[src/rtl/trap_sequencer_pkg.sv]
// Shared trap/CSR types and constants for the machine-mode trap path.
// Cause codes, mstatus layout, interrupt masks and trap FSM states.
package trap_sequencer_pkg;

  localparam logic [31:0] M_INSN_MISALIGN = 32'd0;
  localparam logic [31:0] M_ILL_INSTR     = 32'd2;
  localparam logic [31:0] M_BREAKPOINT    = 32'd3;
  localparam logic [31:0] M_LOAD_AFAULT   = 32'd5;
  localparam logic [31:0] M_STORE_AFAULT  = 32'd7;
  localparam logic [31:0] M_ECALL         = 32'd11;

  localparam logic [31:0] M_SW_INT    = 32'h8000_0003;
  localparam logic [31:0] M_TIMER_INT = 32'h8000_0007;
  localparam logic [31:0] M_EXT_INT   = 32'h8000_000B;

  localparam int MSIP_BIT = 3;
  localparam int MTIP_BIT = 7;
  localparam int MEIP_BIT = 11;

  localparam logic [31:0] SUPPORTED_INTERRUPTS_MASK =
    (32'd1 << MEIP_BIT) | (32'd1 << MTIP_BIT);

  localparam logic [1:0] PRIV_M = 2'b11;

  typedef struct packed {
    logic [18:0] rsvd_hi;
    logic [1:0]  mpp;
    logic [2:0]  rsvd_mid;
    logic        mpie;
    logic [2:0]  rsvd_lo;
    logic        mie;
    logic [2:0]  rsvd_0;
  } mstatus_csr_t;

  typedef enum logic [1:0] {
    IDLE = 2'd0,
    SAVE = 2'd1,
    JUMP = 2'd2,
    RET  = 2'd3
  } trap_state_t;

endpackage

[src/rtl/trap_sequencer_irq.sv]
// Combinational interrupt prioritizer: pending & enabled & supported,
// gated by mstatus.mie; external beats timer.
module irq_prioritizer
  import trap_sequencer_pkg::*;
(
  input  logic        mstatus_mie,
  input  logic [31:0] mip,
  input  logic [31:0] mie,
  output logic        irq_valid,
  output logic [31:0] irq_cause
);

  logic [31:0] pend;

  always_comb begin
    pend      = mip & mie & SUPPORTED_INTERRUPTS_MASK;
    irq_valid = mstatus_mie & (|pend);
    irq_cause = '0;
    if (pend[MEIP_BIT])
      irq_cause = M_EXT_INT;
    else if (pend[MTIP_BIT])
      irq_cause = M_TIMER_INT;
  end

endmodule

[src/rtl/trap_sequencer.sv]
// Machine-mode trap controller: exception/interrupt entry and MRET,
// driving the CSR trap write port and the fetch redirect.
module trap_sequencer
  import trap_sequencer_pkg::*;
#(
  parameter logic [31:0] MTVEC_BASE = 32'h8000_0004,
  parameter bit          VECTORED   = 1'b0
) (
  input  logic        clk,
  input  logic        rst,
  input  logic        exc_valid_i,
  input  logic [31:0] exc_cause_i,
  input  logic [31:0] exc_tval_i,
  input  logic        mret_i,
  input  logic        boundary_i,
  input  logic [31:0] pc_i,
  input  logic [31:0] mstatus_i,
  input  logic [31:0] mie_i,
  input  logic [31:0] mip_i,
  input  logic [31:0] mepc_i,
  output logic        busy_o,
  output logic        trap_we_o,
  output logic [31:0] mepc_o,
  output logic [31:0] mcause_o,
  output logic [31:0] mtval_o,
  output logic        mstatus_we_o,
  output logic [31:0] mstatus_o,
  output logic        redirect_o,
  output logic [31:0] redirect_pc_o
);

  trap_state_t  state, state_nx;
  logic [31:0]  cap_cause, cap_pc, cap_tval;
  logic [31:0]  cause_nx, pc_nx, tval_nx;
  logic         irq_valid;
  logic [31:0]  irq_cause;
  logic         take_irq, take_exc, take_ret;
  mstatus_csr_t ms_in, ms_out;
  logic [31:0]  vec_pc;

  irq_prioritizer u_irq (
    .mstatus_mie (mstatus_i[3]),
    .mip         (mip_i),
    .mie         (mie_i),
    .irq_valid   (irq_valid),
    .irq_cause   (irq_cause)
  );

  assign take_irq = irq_valid & boundary_i;
  assign take_exc = exc_valid_i & ~take_irq;
  assign take_ret = mret_i & ~take_irq & ~exc_valid_i;

  always_comb begin
    state_nx = state;
    cause_nx = cap_cause;
    pc_nx    = cap_pc;
    tval_nx  = cap_tval;
    unique case (state)
      IDLE: begin
        unique case (1'b1)
          take_irq: begin
            state_nx = SAVE;
            cause_nx = irq_cause;
            pc_nx    = pc_i;
            tval_nx  = '0;
          end
          take_exc: begin
            state_nx = SAVE;
            cause_nx = exc_cause_i;
            pc_nx    = pc_i;
            tval_nx  = exc_tval_i;
          end
          take_ret: state_nx = RET;
          default:  state_nx = IDLE;
        endcase
      end
      SAVE:    state_nx = JUMP;
      JUMP:    state_nx = IDLE;
      RET:     state_nx = IDLE;
      default: state_nx = IDLE;
    endcase
  end

  always_ff @(posedge clk or posedge rst) begin
    if (rst) begin
      state     <= IDLE;
      cap_cause <= '0;
      cap_pc    <= '0;
      cap_tval  <= '0;
    end else begin
      state     <= state_nx;
      cap_cause <= cause_nx;
      cap_pc    <= pc_nx;
      cap_tval  <= tval_nx;
    end
  end

  // Only interrupts use the vectored slot; exceptions land on the base.
  assign vec_pc = (VECTORED && cap_cause[31])
                ? MTVEC_BASE + {25'd0, cap_cause[4:0], 2'b00}
                : MTVEC_BASE;

  always_comb begin
    ms_in         = mstatus_csr_t'(mstatus_i);
    ms_out        = ms_in;
    busy_o        = 1'b0;
    trap_we_o     = 1'b0;
    mepc_o        = '0;
    mcause_o      = '0;
    mtval_o       = '0;
    mstatus_we_o  = 1'b0;
    mstatus_o     = '0;
    redirect_o    = 1'b0;
    redirect_pc_o = '0;
    unique case (state)
      IDLE: busy_o = take_irq | exc_valid_i | mret_i;
      SAVE: begin
        busy_o       = 1'b1;
        trap_we_o    = 1'b1;
        mepc_o       = {cap_pc[31:2], 2'b00};
        mcause_o     = cap_cause;
        mtval_o      = cap_tval;
        ms_out.mpie  = ms_in.mie;
        ms_out.mie   = 1'b0;
        ms_out.mpp   = PRIV_M;
        mstatus_we_o = 1'b1;
        mstatus_o    = ms_out;
      end
      JUMP: begin
        busy_o        = 1'b1;
        redirect_o    = 1'b1;
        redirect_pc_o = vec_pc;
      end
      RET: begin
        busy_o        = 1'b1;
        ms_out.mie    = ms_in.mpie;
        ms_out.mpie   = 1'b1;
        ms_out.mpp    = PRIV_M;
        mstatus_we_o  = 1'b1;
        mstatus_o     = ms_out;
        redirect_o    = 1'b1;
        redirect_pc_o = mepc_i;
      end
      default: busy_o = 1'b0;
    endcase
  end

endmodule

[config.mk]
export PLATFORM = ihp-sg13g2
export DESIGN_NAME = trap_sequencer
export DESIGN_NICKNAME = d
export VERILOG_FILES = /design/src/rtl/trap_sequencer_pkg.sv /design/src/rtl/trap_sequencer_irq.sv /design/src/rtl/trap_sequencer.sv
export SDC_FILE = /design/constraint.sdc
export NUM_CORES = 1
export LEC_CHECK = 0
export BUFFER_PORTS_ARGS = -buffer_cell sg13g2_buf_2
export CAP_MARGIN = 10
export CORE_UTILIZATION = 47
export DETAILED_ROUTE_END_ITERATION = 16
export PLACE_DENSITY = 0.95
export SLEW_MARGIN = 20
export SYNTH_ARGS = -nofsm -noshare
export SYNTH_HDL_FRONTEND = slang
export SYNTH_SLANG_ARGS = --single-unit
[constraint.sdc]
create_clock -name clk -period 3.31 [get_ports clk]
set_input_delay 0.1655 -clock clk [delete_from_list [all_inputs] [get_ports clk]]
set_output_delay 0.1655 -clock clk [all_outputs]
set_load 0.005 [all_outputs]
[ihp-sg13g2_excerpts/config.mk]
# Some lines of ihp-sg13g2/config.mk
# A value set with ?= is a default, which the design's own settings replace.
export DONT_USE_CELLS += \
sg13g2_lgcp_1 \
sg13g2_sighold \
sg13g2_slgcp_1 \
sg13g2_dfrbp_2
export CORE_MARGIN ?= 17.5
export PLACE_DENSITY ?= 0.65
export MIN_ROUTING_LAYER    ?= Metal2
export MAX_ROUTING_LAYER    ?= Metal5
[ihp-sg13g2_excerpts/tech.lef]
# Some lines of ihp-sg13g2/lef/sg13g2_tech.lef
LAYER Metal2
  TYPE ROUTING ;
  DIRECTION VERTICAL ;
  PITCH 0.48 ;
  WIDTH 0.20 ;
END Metal2
LAYER Metal3
  TYPE ROUTING ;
  DIRECTION HORIZONTAL ;
  PITCH 0.42 ;
  WIDTH 0.20 ;
END Metal3
LAYER Metal4
  TYPE ROUTING ;
  DIRECTION VERTICAL ;
  PITCH 0.48 ;
  WIDTH 0.20 ;
END Metal4
LAYER Metal5
  TYPE ROUTING ;
  DIRECTION HORIZONTAL ;
  PITCH 0.42 ;
  WIDTH 0.20 ;
END Metal5
# Some lines of ihp-sg13g2/lef/sg13g2_stdcell.lef
SITE CoreSite
  CLASS CORE ;
  SIZE 0.48 BY 3.78 ;
END CoreSite
[ihp-sg13g2_excerpts/setRC.tcl]
# Some lines of ihp-sg13g2/setRC.tcl
# Resistance in kohm and capacitance in pF, per um of wire. Final timing uses extracted values instead.
set_layer_rc -layer Metal2 -resistance 2.53519E-03 -capacitance 1.69121E-04
set_layer_rc -layer Metal3 -resistance 1.54329E-03 -capacitance 1.82832E-04
set_layer_rc -layer Metal4 -resistance 6.31424E-04 -capacitance 1.66454E-04
set_layer_rc -layer Metal5 -resistance 6.84051E-04 -capacitance 8.57431E-05
set_wire_rc -signal -resistance 2.07259E-03 -capacitance 1.73072E-04
set_wire_rc -clock -resistance 2.48603E-03 -capacitance 1.44812E-04
[ihp-sg13g2_excerpts/cells.lib]
/* An excerpt, not the whole library; the values are those that the flow read. It holds, for a
   selection of cell families, the type with the most instances after synthesis of the first run. It
   also covers part of the worst setup path after synthesis of the first run. Some of that path's
   arcs have their delay table, with only the index points near the path's slews and loads. Of an
   arc's conditions, only those that set its delay on the path are kept. Further tables are
   examples, with their first few index points only. Everything else is left out. */
/* ihp-sg13g2/lib/sg13g2_stdcell_typ_1p20V_25C.lib */
library (sg13g2_stdcell_typ_1p20V_25C) {
  delay_model : table_lookup;
  capacitive_load_unit (1,pf);
  leakage_power_unit : "1pW";
  time_unit : "1ns";
  voltage_unit : "1V";
  nom_temperature : 25;
  nom_voltage : 1.2;
  operating_conditions (sg13g2_stdcell_typ_1p20V_25C) {
    process : 1;
    temperature : 25;
    voltage : 1.2;
  }
  power_lut_template (POWER_7x7ds1) {
    variable_1 : input_transition_time;
    variable_2 : total_output_net_capacitance;
  }
  lu_table_template (TIMING_DELAY_7x7ds1) {
    variable_1 : input_net_transition;
    variable_2 : total_output_net_capacitance;
  }
  power_lut_template (passive_POWER_7x1ds1) {
    variable_1 : input_transition_time;
  }
  cell (sg13g2_and2_1) {
    area : 9.072;
    cell_leakage_power : 137.61;
    pin (X) {
      direction : "output";
      function : "(A*B)";
      max_capacitance : 0.3;
      internal_power () {
        related_pin : "B";
        rise_power (POWER_7x7ds1) {
          index_1 ("0.0186, 0.0966");
          index_2 ("0.001, 0.0234");
          values ( \
            "0.00794628, 0.00835555", \
            "0.00769558, 0.00806195" \
          );
        }
      }
    }
    pin (A) {
      direction : "input";
      capacitance : 0.00254256;
    }
    pin (B) {
      direction : "input";
      capacitance : 0.00253612;
    }
  }
  cell (sg13g2_buf_16) {
    area : 45.36;
    pin (X) {
      direction : "output";
      function : "A";
      max_capacitance : 4.8;
      timing () {
        related_pin : "A";
        timing_sense : positive_unate;
        timing_type : combinational;
        cell_fall (TIMING_DELAY_7x7ds1) {
          index_1 ("0.0186, 0.0966");
          index_2 ("0.001, 0.3744");
          values ( \
            "0.0631229, 0.12956", \
            "0.100157, 0.167888" \
          );
        }
      }
    }
    pin (A) {
      direction : "input";
      capacitance : 0.0170499;
    }
  }
  cell (sg13g2_dfrbpq_1) {
    area : 48.9888;
    cell_leakage_power : 510.516;
    pin (Q) {
      direction : "output";
      function : "IQ";
      max_capacitance : 0.3;
      timing () {
        related_pin : "CLK";
        timing_sense : non_unate;
        timing_type : rising_edge;
        cell_fall (TIMING_DELAY_7x7ds1) {
          index_1 ("0.0186, 0.0966, 0.174");
          index_2 ("0.001, 0.0234");
          values ( \
            "0.154285, 0.209118", \
            "0.191894, 0.246853", \
            "0.217177, 0.272107" \
          );
        }
      }
    }
    pin (CLK) {
      direction : "input";
      capacitance : 0.00276968;
      internal_power () {
        rise_power (passive_POWER_7x1ds1) {
          index_1 ("0.0186, 0.0966");
          values ( \
            "0.0110468, 0.0106605" \
          );
        }
      }
    }
    pin (D) {
      direction : "input";
      capacitance : 0.00141962;
    }
    pin (RESET_B) {
      direction : "input";
      capacitance : 0.00508666;
    }
    ff (IQ,IQN) {
      clear : "RESET_B'";
      clocked_on : "CLK";
      next_state : "D";
    }
  }
  cell (sg13g2_inv_1) {
    area : 5.4432;
    cell_leakage_power : 63.0032;
    pin (Y) {
      direction : "output";
      function : "!(A)";
      max_capacitance : 0.3;
    }
    pin (A) {
      direction : "input";
      capacitance : 0.00286745;
    }
  }
  cell (sg13g2_nand2_2) {
    area : 10.8864;
    cell_leakage_power : 160.595;
    pin (Y) {
      direction : "output";
      function : "!(A*B)";
      max_capacitance : 0.6;
      timing () {
        related_pin : "B";
        timing_sense : negative_unate;
        timing_type : combinational;
        cell_rise (TIMING_DELAY_7x7ds1) {
          index_1 ("0.0186, 0.0966, 0.174");
          index_2 ("0.001, 0.0468");
          values ( \
            "0.0246127, 0.0903247", \
            "0.0487727, 0.133504", \
            "0.0611994, 0.168046" \
          );
        }
      }
    }
    pin (A) {
      direction : "input";
      capacitance : 0.00559162;
    }
    pin (B) {
      direction : "input";
      capacitance : 0.00571313;
    }
  }
  cell (sg13g2_o21ai_1) {
    area : 9.072;
    cell_leakage_power : 126.64;
    pin (Y) {
      direction : "output";
      function : "!((A1+A2)*B1)";
      max_capacitance : 0.3;
      timing () {
        related_pin : "B1";
        timing_sense : negative_unate;
        timing_type : combinational;
        when : "(!A1 * A2)";
        cell_fall (TIMING_DELAY_7x7ds1) {
          index_1 ("0.0186, 0.0966");
          index_2 ("0.001, 0.0234");
          values ( \
            "0.0305325, 0.125421", \
            "0.0513187, 0.164905" \
          );
        }
      }
    }
    pin (A1) {
      direction : "input";
      capacitance : 0.00337155;
    }
    pin (A2) {
      direction : "input";
      capacitance : 0.0033406;
    }
    pin (B1) {
      direction : "input";
      capacitance : 0.00320963;
    }
  }
  cell (sg13g2_or4_1) {
    area : 14.5152;
    pin (X) {
      direction : "output";
      function : "(A+B+C+D)";
      max_capacitance : 0.3;
      timing () {
        related_pin : "A";
        timing_sense : positive_unate;
        timing_type : combinational;
        cell_fall (TIMING_DELAY_7x7ds1) {
          index_1 ("0.0186, 0.0966, 0.174");
          index_2 ("0.001, 0.0234");
          values ( \
            "0.186325, 0.273292", \
            "0.21251, 0.299456", \
            "0.231399, 0.318971" \
          );
        }
      }
    }
    pin (A) {
      direction : "input";
      capacitance : 0.00258785;
    }
    pin (B) {
      direction : "input";
      capacitance : 0.00249715;
    }
    pin (C) {
      direction : "input";
      capacitance : 0.00246439;
    }
    pin (D) {
      direction : "input";
      capacitance : 0.00238229;
    }
  }
}
After elaboration in Yosys (flattened, before gate mapping)
Index checks and enable logic that the tools add are counted.
{ "classes": {"n_reduce_logical": 9, "multipliers": 0, "add_sub_neg": 0, "n_eq_ne": 3, "div": 0, "order_cmp": 0, "n_bitwise": 10, "shift": 0, "mux": 15} }
{ "ops": {"columns": ["op", "count"], "rows": [
  ["$pmux 32 s2", 4],
  ["$mux 32", 5],
  ["$and 12x12->12", 1],
  ["$reduce_or 2->1", 4],
  ["$pmux 2 s3", 1],
  ["$and 1x1->1", 5],
  ["$eq 2x2->1 const B", 2],
  ["$pmux 2 s2", 1],
  ["$reduce_and 2->1", 2],
  ["$mux 1", 3],
  ["$reduce_or 3->1", 1],
  ["$eq 2x1->1 const B", 1],
  ["$logic_not 2->1", 1],
  ["$not 1->1", 2],
  ["$or 1x1->1", 2],
  ["$pmux 1 s2", 1],
  ["$reduce_bool 2->1", 1]
]} }
{ "totals": {"register_bits": 98, "ram_bits": 0, "output_inout_bits": 164, "input_bits": 229, "elab_cells": 41, "memories": 0, "latch_bits": 0, "mem_bits_ro": 0} }

Depth between registers and ports, before layout
Gate-level depths: netlist of the first run.
{ "depth": {"ltp_word": 9, "mapped_depth": 8, "mapped_depth_nobuf": 4} }

Cells and area by module
A second synthesis of the first run with hierarchy kept.
{ "unflattened": {"hier_cells": 655, "hier_area_um2": 10201.1} }
{ "modules_own_cells": {"columns": ["module", "area_each_um2", "instances", "seq_area_each_um2", "cells_per_inst"], "rows": [
  ["trap_sequencer", 9930.8, 1, 4702.9, 619],
  ["irq_prioritizer", 270.3, 1, 0.0, 36]
]} }

Least setup slack after synthesis of the first run
Ideal clock, no wire load.
{ "synth_timing": {"kind": "register to register", "start": "register state[0]", "end": "register cap_cause[10]", "t_arrival_ns": 0.830, "path_stages_with_launch": 8, "path_slack_ns": 2.359, "t_required_ns": 3.189, "n_path_buf": 4, "setup_ns": 0.121, "synth_period_minus_slack_ns": 0.951, "cell_sequence": "dfrbpq_1 -> buf_8 -> or4_1 -> buf_8 -> buf_16 -> buf_16 -> nand2_2 -> o21ai_1"} }
{ "synth_via": {"elab_chain_cells": 2} }
{ "synth_rtl": {"columns": ["element", "line_no", "text"], "rows": [
  ["start, declared", "trap_sequencer.sv:32", "trap_state_t state, state_nx;"],
  ["start signal, assigned", "trap_sequencer.sv:91", "state <= state_nx;"],
  ["$logic_not 2->1", "trap_sequencer.sv:58", "unique case (state)"],
  ["$reduce_and 2->1 (no line)", null, null],
  ["end signal, assigned", "trap_sequencer.sv:92", "cap_cause <= cause_nx;"],
  ["end, declared", "trap_sequencer.sv:33", "logic [31:0] cap_cause, cap_pc, cap_tval;"]
]} }
No other way between the ends.
A chain may end at the register's enable or synchronous reset.

Worst setup path in the final report of the first run
{ "layout_timing": {"start": "register state[0]", "end": "output port mcause_o[10]"} }
{ "layout_via": {"elab_chain_cells": 2} }
{ "layout_rtl": {"columns": ["element", "line_no", "text"], "rows": [
  ["$eq 2x1->1", "trap_sequencer.sv:115", "unique case (state)"],
  ["$mux 32", "trap_sequencer.sv:115", null],
  ["end, declared", "trap_sequencer.sv:24", "output logic [31:0] mcause_o,"]
]} }
No other way between the ends.

Use of the excerpt's cells after synthesis of the first run
{ "synth_cell_usage": {"columns": ["cell_type", "count", "area_um2"], "rows": [
  ["and2_1", 157, 1424.3],
  ["dfrbpq_1", 96, 4702.9],
  ["inv_1", 68, 370.1],
  ["o21ai_1", 61, 553.4],
  ["nand2_2", 51, 555.2],
  ["buf_16", 6, 272.2],
  ["or4_1", 1, 14.5],
  ["other types (20)", 104, 1337.0],
  ["all cells", 544, 9229.7]
]} }

Cell delays on the worst setup path before layout of the first run
Ideal clock, no wire load.
{ "synth_path_start": {"kind": "register to register", "launch_clock_arrival_ns": 0.0000} }
{ "synth_path_arcs": {"columns": ["cell_type", "pins", "edges", "input_slew_ns", "fanout", "load_pF", "cell_delay_ns"], "rows": [
  ["dfrbpq_1", "CLK -> Q", "rise -> fall", 0.0000, 4, 0.0179, 0.1866],
  ["buf_8", "A -> X", "fall -> fall", 0.0629, 9, 0.0257, 0.0929],
  ["or4_1", "A -> X", "fall -> fall", 0.0266, 1, 0.0084, 0.2178],
  ["buf_8", "A -> X", "fall -> fall", 0.0594, 5, 0.0456, 0.0983],
  ["buf_16", "A -> X", "fall -> fall", 0.0337, 10, 0.1066, 0.0892],
  ["buf_16", "A -> X", "fall -> fall", 0.0361, 10, 0.0547, 0.0810],
  ["nand2_2", "B -> Y", "fall -> rise", 0.0267, 1, 0.0033, 0.0305],
  ["o21ai_1", "B1 -> Y", "rise -> fall", 0.0217, 1, 0.0014, 0.0332]
]} }
{ "synth_path_end": {"t_arrival_ns": 0.8296, "t_required_ns": 3.1889, "path_slack_ns": 2.3593} }

==> results of run 1 <==
-- tightest hold or removal path, cell delays in order --
cell and delay [ps]:
buf_2 60, inv_1 30, o21ai_1 50
-- how the worst max path moves through the flow --
| stage | to | slack (ps) | cells past startpoint | from |
|---|---|---|---|---|
| final | mcause_o[10] | 1340 | 8 | state[0]$_DFF_PP0_ |
| after global placement | mcause_o[11] | 1620 | 8 | state[0]$_DFF_PP0_ |
| after floorplan | cap_cause[0]$_DFFE_PP0P_ | 1280 | 1 | rst |
| after detailed placement | mcause_o[10] | 1600 | 8 | state[0]$_DFF_PP0_ |
| after global routing | mcause_o[11] | 1130 | 8 | state[0]$_DFF_PP0_ |
| after CTS | mcause_o[10] | 1290 | 8 | state[0]$_DFF_PP0_ |
-- stage by stage --
step	setup WS, ps	hold slack [ps]	std cells	cell area (sq um)
after floorplan	1280	261	545	9240
after global placement	1620	270	894	12000
after detailed placement	1600	275	894	12000
after CTS	1290	31.0	911	12700
after global routing	1130	33.0	911	12700
final	1340	48.4	911	12700
-- report_power, final --
group / switching (mW) / total [mW] / internal (mW)
sequential: 0.207 / 2.55 / 2.34
combinational: 0.766 / 1.58 / 0.813
clock: 0.336 / 1.06 / 0.722
-- logic make-up after synthesis --
kind of cell	count (synthesis)
flip-flops	96
buffers and inverters	111
AND/OR/NAND/NOR	234
multiplexers	30
other	1
AO/OA/AOI/OAI	72
-- cell usage after synthesis --
master and n:
a21oi_1 3, o21ai_1 61, a221oi_1 1, buf_4 4
buf_1 14, or4_1 1, a21o_1 2, nand4_1 1
nand3_1 2, buf_16 6, and2_1 157, nor2_1 2
or2_2 1, and3_1 1, nor2b_1 3, nand2_1 11
buf_8 8, nor2_2 1, inv_1 68, a22oi_1 5
tielo 1, nand2b_1 2, mux2_1 30, dfrbpq_1 96
nand3b_1 1, nand2_2 51, buf_2 11
-- layout make-up --
type / count / area [sq um]
fillers: 906 / 6310
flip-flops and latches: 96 / 4700
repair buffers: 392 / 3440
multi-input cells: 336 / 3430
clock buffers: 17 / 749
inverters: 68 / 370
tie cells: 2 / 14.5
-- per-layer routing --
layer   vias up  wire length [um]  global-route usage
Metal1     2481                 -                   -
Metal2     2105             13000               0.262
Metal3       67             11000               0.167
Metal4        2               534             0.00103
Metal5        -                 5                   0
-- state kept, by name, summed over array words and instances (netlist names) --
register   count
cap_pc        30
state          2
cap_tval      32
cap_cause     32
-- cells in the final DEF (no fill, tap or decap) --
master / instances
or2_2: 1
nor2_1: 2
nor2_2: 1
buf_16: 16
buf_8: 1
nor2b_1: 3
o21ai_1: 61
a221oi_1: 1
a22oi_1: 5
a21oi_1: 3
a21o_1: 2
nand3b_1: 1
nand4_1: 1
inv_1: 68
nand2b_1: 2
nand2_1: 11
nand2_2: 51
and3_1: 1
dfrbpq_1: 96
tielo: 2
buf_2: 326
buf_1: 66
and2_1: 157
or4_1: 1
nand3_1: 2
mux2_1: 30
==> impl_metrics.json, run 1 <==
{
  "yosysSeqAreaShare": 0.510,
  "n_tap_cell": 0,
  "via_count": 4655,
  "r2r_end": "cap_cause[10]$_DFFE_PP0P_",
  "drv_fanout": 1,
  "cp_num_buf_inv": 6,
  "worstSetupPathType": "reg -> out",
  "critPathArrivalTime_ps": 1800,
  "syn2layout_area_growth_pct": 37.6,
  "cts.htree.levels": 4,
  "nets": 1142,
  "reg2reg_from": "state[1]$_DFF_PP0_",
  "p_leak_nw": 505,
  "min_to": "cap_cause[5]$_DFFE_PP0P_",
  "synthCells": 544,
  "first_iter_violations": 243,
  "synth_top_area_frac": 0.510,
  "cts-hold-fix-buffers": 0,
  "fmax_ghz": 0.508,
  "ys_top_cells_by_area": "dfrbpq_1 51%, and2_1 15%, nand2_2 6.0%",
  "tightest_slew_ps": 437,
  "crit_required_ps": 3140,
  "grt_pass1_vias": 4804,
  "ys_types": 27,
  "clkLatencyLatePin_ps": 290,
  "cp_max_fo": 8,
  "hp-class": "in -> reg",
  "diodes": 0,
  "hold_viol": 0,
  "path_delay_family": "buffers and inverters",
  "synth_comb_area_leader": "simple AND/OR/NAND/NOR gates",
  "critical_path.slowest_cell": "nor2b_1",
  "antenna_left": 0,
  "postRouteWirelength_um": 24600,
  "boundaryPins": 393,
  "dieArea_sq_mm": 0.0307,
  "violations": "fanout limit",
  "die_w_um": 175,
  "final-max-slew-violation-count": 0,
  "slowest_delay_ps": 270,
  "clkTransAtPathRegs_ps": 30,
  "overflow": 0,
  "yosys.area_share.xor_xnor": 0,
  "startpoint_type": "flip-flop",
  "finalSetupViolCount": 0,
  "cellPowerDensity_mw_per_mm2": 408,
  "die_h_um": 175,
  "core_sq_mm": 0.0190,
  "reg2reg_slack_ps": 1780,
  "synth_simple_gate_area_frac": 0.239,
  "grt_start_max_net_pins": 17,
  "rsz0062_at_grt": "false",
  "final_util": 0.668,
  "grt_pass1_wl_um": 36100,
  "hold_start": "exc_cause_i[5]",
  "cts-buffers-inserted": 17,
  "drv_cap": 0,
  "cts_setup_buffers": 0,
  "finalCritPeriodShare": 0.595,
  "cts_tree": "done",
  "clock_sinks": 96,
  "synth_warnings": 1,
  "cts_resized": 0,
  "gp_congestion": 0.616,
  "antenna_found_initial": 0,
  "grt.total_usage": 0.105,
  "hold_depth": 3,
  "layout-drive-gt1-share": 0.435,
  "portBuffers": 326,
  "drc": 0,
  "setup_tns_ps": 0,
  "path_cells": "buf_1 -> nor2b_1 -> buf_1 -> buf_1 -> buf_1 -> buf_1 -> and2_1 -> buf_2",
  "syn-cell-area_sq_mm": 0.00923,
  "synthMuxAreaShare": 0.0590,
  "relSlewSlack": 0.826,
  "drt_pass1_iterations": 4,
  "finClkSkew_ps": 4.14,
  "min_period_ps": 1970,
  "synth_compound_area_frac": 0.0731,
  "dp_hpwl_um": 21200,
  "ys_seq_elements": 96,
  "vdd_ir_drop_max_uv": 5480,
  "status": "finished, violations left",
  "rr_worst_depth": 6,
  "vias_per_cell": 5.11,
  "cpMostUsedCell": "buf_1",
  "wl_per_cell_um": 27.0,
  "worst_setup_path_end_kind": "output pin",
  "cts_root_buffer": "buf_8",
  "yosys.area.top_type": "dfrbpq_1",
  "initial_utilization": 0.486,
  "synth.avg_cell_area_sq_um": 17.0,
  "finalPower_mw": 5.18,
  "num_rows": 36,
  "clock_path_buffers": 2
}
No activity file was read; power rests on OpenSTA's default activity.
==> inputs of run 2 (changes only) <==
--- a/config.mk
+++ b/config.mk
@@ -7,9 +7,9 @@
 export LEC_CHECK = 0
 export BUFFER_PORTS_ARGS = -buffer_cell sg13g2_buf_2
 export CAP_MARGIN = 10
-export CORE_UTILIZATION = 47
+export CORE_UTILIZATION = 40
 export DETAILED_ROUTE_END_ITERATION = 16
-export PLACE_DENSITY = 0.95
+export PLACE_DENSITY = 0.88
 export SLEW_MARGIN = 20
 export SYNTH_ARGS = -nofsm -noshare
 export SYNTH_HDL_FRONTEND = slang
==> constraint.sdc (replaced) <==
create_clock -name clk -period 1.7 [get_ports clk]
set_input_delay 0.085 -clock clk [delete_from_list [all_inputs] [get_ports clk]]
set_output_delay 0.085 -clock clk [all_outputs]
set_load 0.005 [all_outputs]
==> impl_metrics.json, run 2 (synthesis results as in run 1) <==
{
  "layout-drive-gt1-share": 0.408,
  "grt.total_usage": 0.103,
  "slowest_delay_ps": 200,
  "antenna_found_initial": 0,
  "cts-buffers-inserted": 17,
  "place_inst": 904,
  "drt_pass1_iterations": 4,
  "core_sq_mm": 0.0223,
  "p_leak_nw": 644,
  "dp_hpwl_um": 21300,
  "route.metal4.wl_um": 1080,
  "n_tap_cell": 0,
  "tightest_slew_ps": 369,
  "cts_tree": "done",
  "finalPower_mw": 10.4,
  "dr_wl_metal3_um": 12500,
  "portBuffers": 326,
  "via_count": 5248,
  "num_rows": 39,
  "wl_per_cell_um": 28.2,
  "antenna_left": 0,
  "path_cells": "buf_1 -> nor2b_2 -> buf_2 -> buf_1 -> and2_1 -> buf_2",
  "die_w_um": 187,
  "cts_root_buffer": "buf_8",
  "cellPowerDensity_mw_per_mm2": 725,
  "grt_start_max_net_pins": 17,
  "min_period_ps": 1440,
  "critical_path.slowest_cell": "dfrbpq_1",
  "hold_viol": 0,
  "multiInputGateArea_sq_mm": 0.00343,
  "first_iter_violations": 311,
  "boundaryPins": 393,
  "relSlewSlack": 0.853,
  "worstSetupPathType": "reg -> out",
  "finClkSkew_ps": 6.64,
  "postRouteWirelength_um": 28500,
  "grt_pass1_vias": 5249,
  "grt_pass1_wl_um": 39900,
  "cp_max_fo": 8,
  "syn2layout_area_growth_pct": 55.3,
  "startpoint_type": "flip-flop",
  "vias_per_cell": 5.19,
  "hp-class": "in -> reg",
  "clock_sinks": 96,
  "seqCellArea_sq_mm": 0.00470,
  "status": "finished, violations left",
  "overflow": 0,
  "die_h_um": 187,
  "fmax_ghz": 0.693,
  "cts.htree.levels": 4,
  "reg.largest.list": "cap_cause (32), cap_tval (32), cap_pc (30)",
  "nets": 1243,
  "fillers": 1070,
  "clkLatencyLatePin_ps": 290,
  "diodes": 0,
  "setup_tns_ps": 0,
  "drc": 0,
  "fin_cells": 1012,
  "worst_setup_path_end_kind": "output pin",
  "finalSetupViolCount": 0,
  "mostFrequentLayoutCell": "buf_2",
  "clock_path_buffers": 2,
  "critPathArrivalTime_ps": 1360,
  "mostFrequentLayoutCells": "338 x buf_2, 157 x and2_1, 96 x dfrbpq_1",
  "gp_congestion": 0.578,
  "rsz0062_at_grt": "false",
  "finalCritPeriodShare": 0.849,
  "crit_required_ps": 1620,
  "wirelength_metal2_um": 15000,
  "dieArea_sq_mm": 0.0349,
  "initial_utilization": 0.414,
  "final-max-slew-violation-count": 0,
  "drv_fanout": 1,
  "clkTransAtPathRegs_ps": 30,
  "drv_cap": 0,
  "violations": "fanout limit",
  "vdd_ir_drop_max_uv": 7650
}
-- run 2: cell types whose count changed in the layout (fill, tap and decap cells not counted) --
cell / delta
nor2b_2: +1
nor2b_1: -1
buf_1: -5
buf_2: +12
buf_8: +3
inv_2: +1
inv_1: -1
dlygate4sd3_1: +91
-- run 2: repair_timing --
| item | CTS | global route |
|---|---|---|
| hold buffers | 91 | 0 |
| gates resized for setup | 0 | 1 |
| endpoints found under the hold margin | 91 | 0 |
| setup buffers | 0 | 0 |
| setup endpoints to repair | 0 | 9 |
-- run 2: layout make-up --
cell class                 count  area share
inverter                      68      0.0259
tie                            2     0.00101
timing repair buffer         493       0.353
multi-input combinational    336       0.239
sequential                    96       0.328
clock buffer                  17      0.0523
-- run 2: stage by stage --
stage          setup WS [ps]  hold slack [ps]  utilization  area [sq um]
2_1_floorplan            568              192            -          9240
3_3_place_gp             403              257        0.543         12100
3_5_place_dp             384              259        0.543         12100
4_1_cts                 83.1             2.21        0.643         14300
5_1_grt                  142             5.71        0.643         14300
6_report                 256             12.8        0.643         14300
-- run 2: routing by layer --
metal,share of wire,vias up,global-route usage
Metal5,0,-,0
Metal4,0.038,0,0.00244
Metal3,0.44,149,0.157
Metal2,0.53,2413,0.264
Metal1,-,2686,-
-- run 2: worst max-delay path: cells and delay by family, from the launching register on --
family	cells	cell delay, ps
DFF	1	200
and+or+nand+nor	2	290
buffers and inverters	4	570
-- run 2: final timing paths --
check | cells after the start | slack [ps] | startpoint | to
min in group asynchronous | 2 | 60 | rst | state[1]$_DFF_PP0_
max reg2reg | 5 | 390 | state[0]$_DFF_PP0_ | cap_cause[6]$_DFFE_PP0P_
max | 6 | 260 | state[1]$_DFF_PP0_ | mtval_o[0]
min reg2reg | 2 | 280 | cap_cause[27]$_DFFE_PP0P_ | cap_cause[27]$_DFFE_PP0P_
min | 2 | 10 | pc_i[13] | cap_pc[13]$_DFFE_PP0P_
max in group asynchronous | 4 | 1130 | rst | cap_cause[6]$_DFFE_PP0P_
-- run 2: power by group --
group / switching [mW] / internal (mW)
Combinational: 1.57 / 1.78
Sequential: 0.424 / 4.56
Clock: 0.655 / 1.41
Total: 2.65 / 7.74
==> inputs of run 3 (changes only) <==
--- a/config.mk
+++ b/config.mk
@@ -7,9 +7,9 @@
 export LEC_CHECK = 0
 export BUFFER_PORTS_ARGS = -buffer_cell sg13g2_buf_2
 export CAP_MARGIN = 10
-export CORE_UTILIZATION = 40
+export CORE_UTILIZATION = 44
 export DETAILED_ROUTE_END_ITERATION = 16
-export PLACE_DENSITY = 0.88
+export PLACE_DENSITY = 0.92
 export SLEW_MARGIN = 20
 export SYNTH_ARGS = -nofsm -noshare
 export SYNTH_HDL_FRONTEND = slang
==> constraint.sdc (replaced) <==
create_clock -name clk -period 1.4 [get_ports clk]
set_input_delay 0.07 -clock clk [delete_from_list [all_inputs] [get_ports clk]]
set_output_delay 0.07 -clock clk [all_outputs]
set_load 0.005 [all_outputs]
==> impl_metrics.json, run 3 (synthesis results as in run 1) <==
{
  "crit_required_ps": 1330,
  "wl_per_cell_um": 29.5,
  "crit_end": "mcause_o[17]",
  "finalPower_mw": 12.8,
  "first_iter_violations": 355,
  "grt.total_usage": 0.117,
  "syn2layout_area_growth_pct": 57.0,
  "violations": "fanout limit",
  "critPathArrivalTime_ps": 1220,
  "cp_max_fo": 8,
  "vdd_ir_drop_max_uv": 8930,
  "initial_utilization": 0.457,
  "grt_pass1_vias": 5458,
  "startpoint_type": "flip-flop",
  "relSlewSlack": 0.906,
  "cellPowerDensity_mw_per_mm2": 887,
  "die_w_um": 180,
  "rr_worst_depth": 4,
  "cts_root_buffer": "buf_8",
  "reg2reg_from": "state[1]$_DFF_PP0_",
  "drc": 0,
  "finClkSkew_ps": 20.9,
  "portBuffers": 326,
  "n_tap_cell": 0,
  "boundaryPins": 393,
  "hp-class": "in -> async",
  "mostFrequentLayoutCell": "buf_2",
  "status": "finished, violations left",
  "diodes": 0,
  "final-max-slew-violation-count": 0,
  "clkLatencyLatePin_ps": 300,
  "die_h_um": 180,
  "fmax_ghz": 0.777,
  "num_rows": 37,
  "min_period_ps": 1290,
  "cts.htree.levels": 4,
  "multiInputGateArea_sq_mm": 0.00343,
  "drv_cap": 0,
  "cts_tree": "done",
  "reg2reg_slack_ps": 210,
  "cts-buffers-inserted": 17,
  "mostFrequentLayoutCells": "339 x buf_2, 156 x and2_1, 95 x dfrbpq_1",
  "layout-drive-gt1-share": 0.417,
  "grt_pass1_wl_um": 42100,
  "dieArea_sq_mm": 0.0323,
  "reg.largest.list": "cap_cause (32), cap_tval (32), cap_pc (30)",
  "via_count": 5572,
  "overflow": 0,
  "seqCellArea_sq_mm": 0.00470,
  "p_leak_nw": 516,
  "antenna_left": 0,
  "postRouteWirelength_um": 30100,
  "clkTransAtPathRegs_ps": 30,
  "setup_tns_ps": 0,
  "clock_path_buffers": 2,
  "drt_pass1_iterations": 4,
  "gp_congestion": 0.562,
  "vias_per_cell": 5.46,
  "place_inst": 908,
  "finalCritPeriodShare": 0.919,
  "clock_sinks": 96,
  "nets": 1251,
  "worstSetupPathType": "reg -> out",
  "rsz0062_at_grt": "false",
  "final_util": 0.717,
  "startpoint": "state[0]$_DFF_PP0_",
  "tightest_slew_ps": 235,
  "fillers": 845,
  "finalSetupViolCount": 0,
  "core_sq_mm": 0.0202,
  "antenna_found_initial": 0,
  "worst_setup_path_end_kind": "output pin",
  "drv_fanout": 1,
  "grt_start_max_net_pins": 17,
  "r2r_end": "cap_pc[22]$_DFFE_PP0P_",
  "fin_cells": 1020,
  "dp_hpwl_um": 21100,
  "hold_viol": 0
}
-- run 3: layout make-up --
class                           count  area share
Timing Repair Buffer              501       0.360
Clock buffer                       17      0.0517
Tie cell                            2     0.00100
Inverter                           68      0.0257
Sequential cell                    96       0.325
Multi-Input combinational cell    336       0.237
-- run 3: timing repair --
action	4_1_cts	5_1_grt
setup buffers	0	1
pin swaps	0	0
endpoints found under the hold margin	92	1
gates resized for setup	5	14
hold buffers	92	2
endpoints found under the setup margin	33	97
-- run 3: stage by stage --
stage / instance area [sq um] / hold WS [ps] / setup WS (ps)
after CTS: 14400 / 35.3 / 14.9
after floorplan: 9240 / 177 / 283
final: 14500 / 62.4 / 113
after detailed placement: 12100 / 245 / 172
after global routing: 14500 / 46.5 / 7.50
after global placement: 12100 / 244 / 196
-- run 3: metal layers --
metal / track usage / wire (um) / vias up
Metal1: - / - / 2705
Metal2: 0.323 / 16700 / 2594
Metal3: 0.159 / 11800 / 273
Metal4: 0.00489 / 1670 / 0
Metal5: 0 / 0 / -
-- run 3: report_power, final --
part | switching (mW) | internal (mW)
combinational | 2.00 | 2.27
clock | 0.788 | 1.71
sequential | 0.543 | 5.54
-- run 3: critical path, cell delays in order (launching register included) --
cell and delay, ps:
dfrbpq_2 200, buf_2 100, nor2b_2 120, buf_2 90, buf_4 110, buf_2 120, and2_1 110, buf_2 80
-- run 3: worst min-delay path by stage --
stage / to / cells after the start / slack (ps)
2_1_floorplan: cap_cause[0]$_DFFE_PP0P_ / 2 / 180
3_3_place_gp: cap_cause[31]$_DFFE_PP0P_ / 3 / 240
3_5_place_dp: cap_cause[31]$_DFFE_PP0P_ / 3 / 250
4_1_cts: state[1]$_DFF_PP0_ / 4 / 40
5_1_grt: cap_cause[12]$_DFFE_PP0P_ / 2 / 50
6_report: cap_cause[12]$_DFFE_PP0P_ / 2 / 60
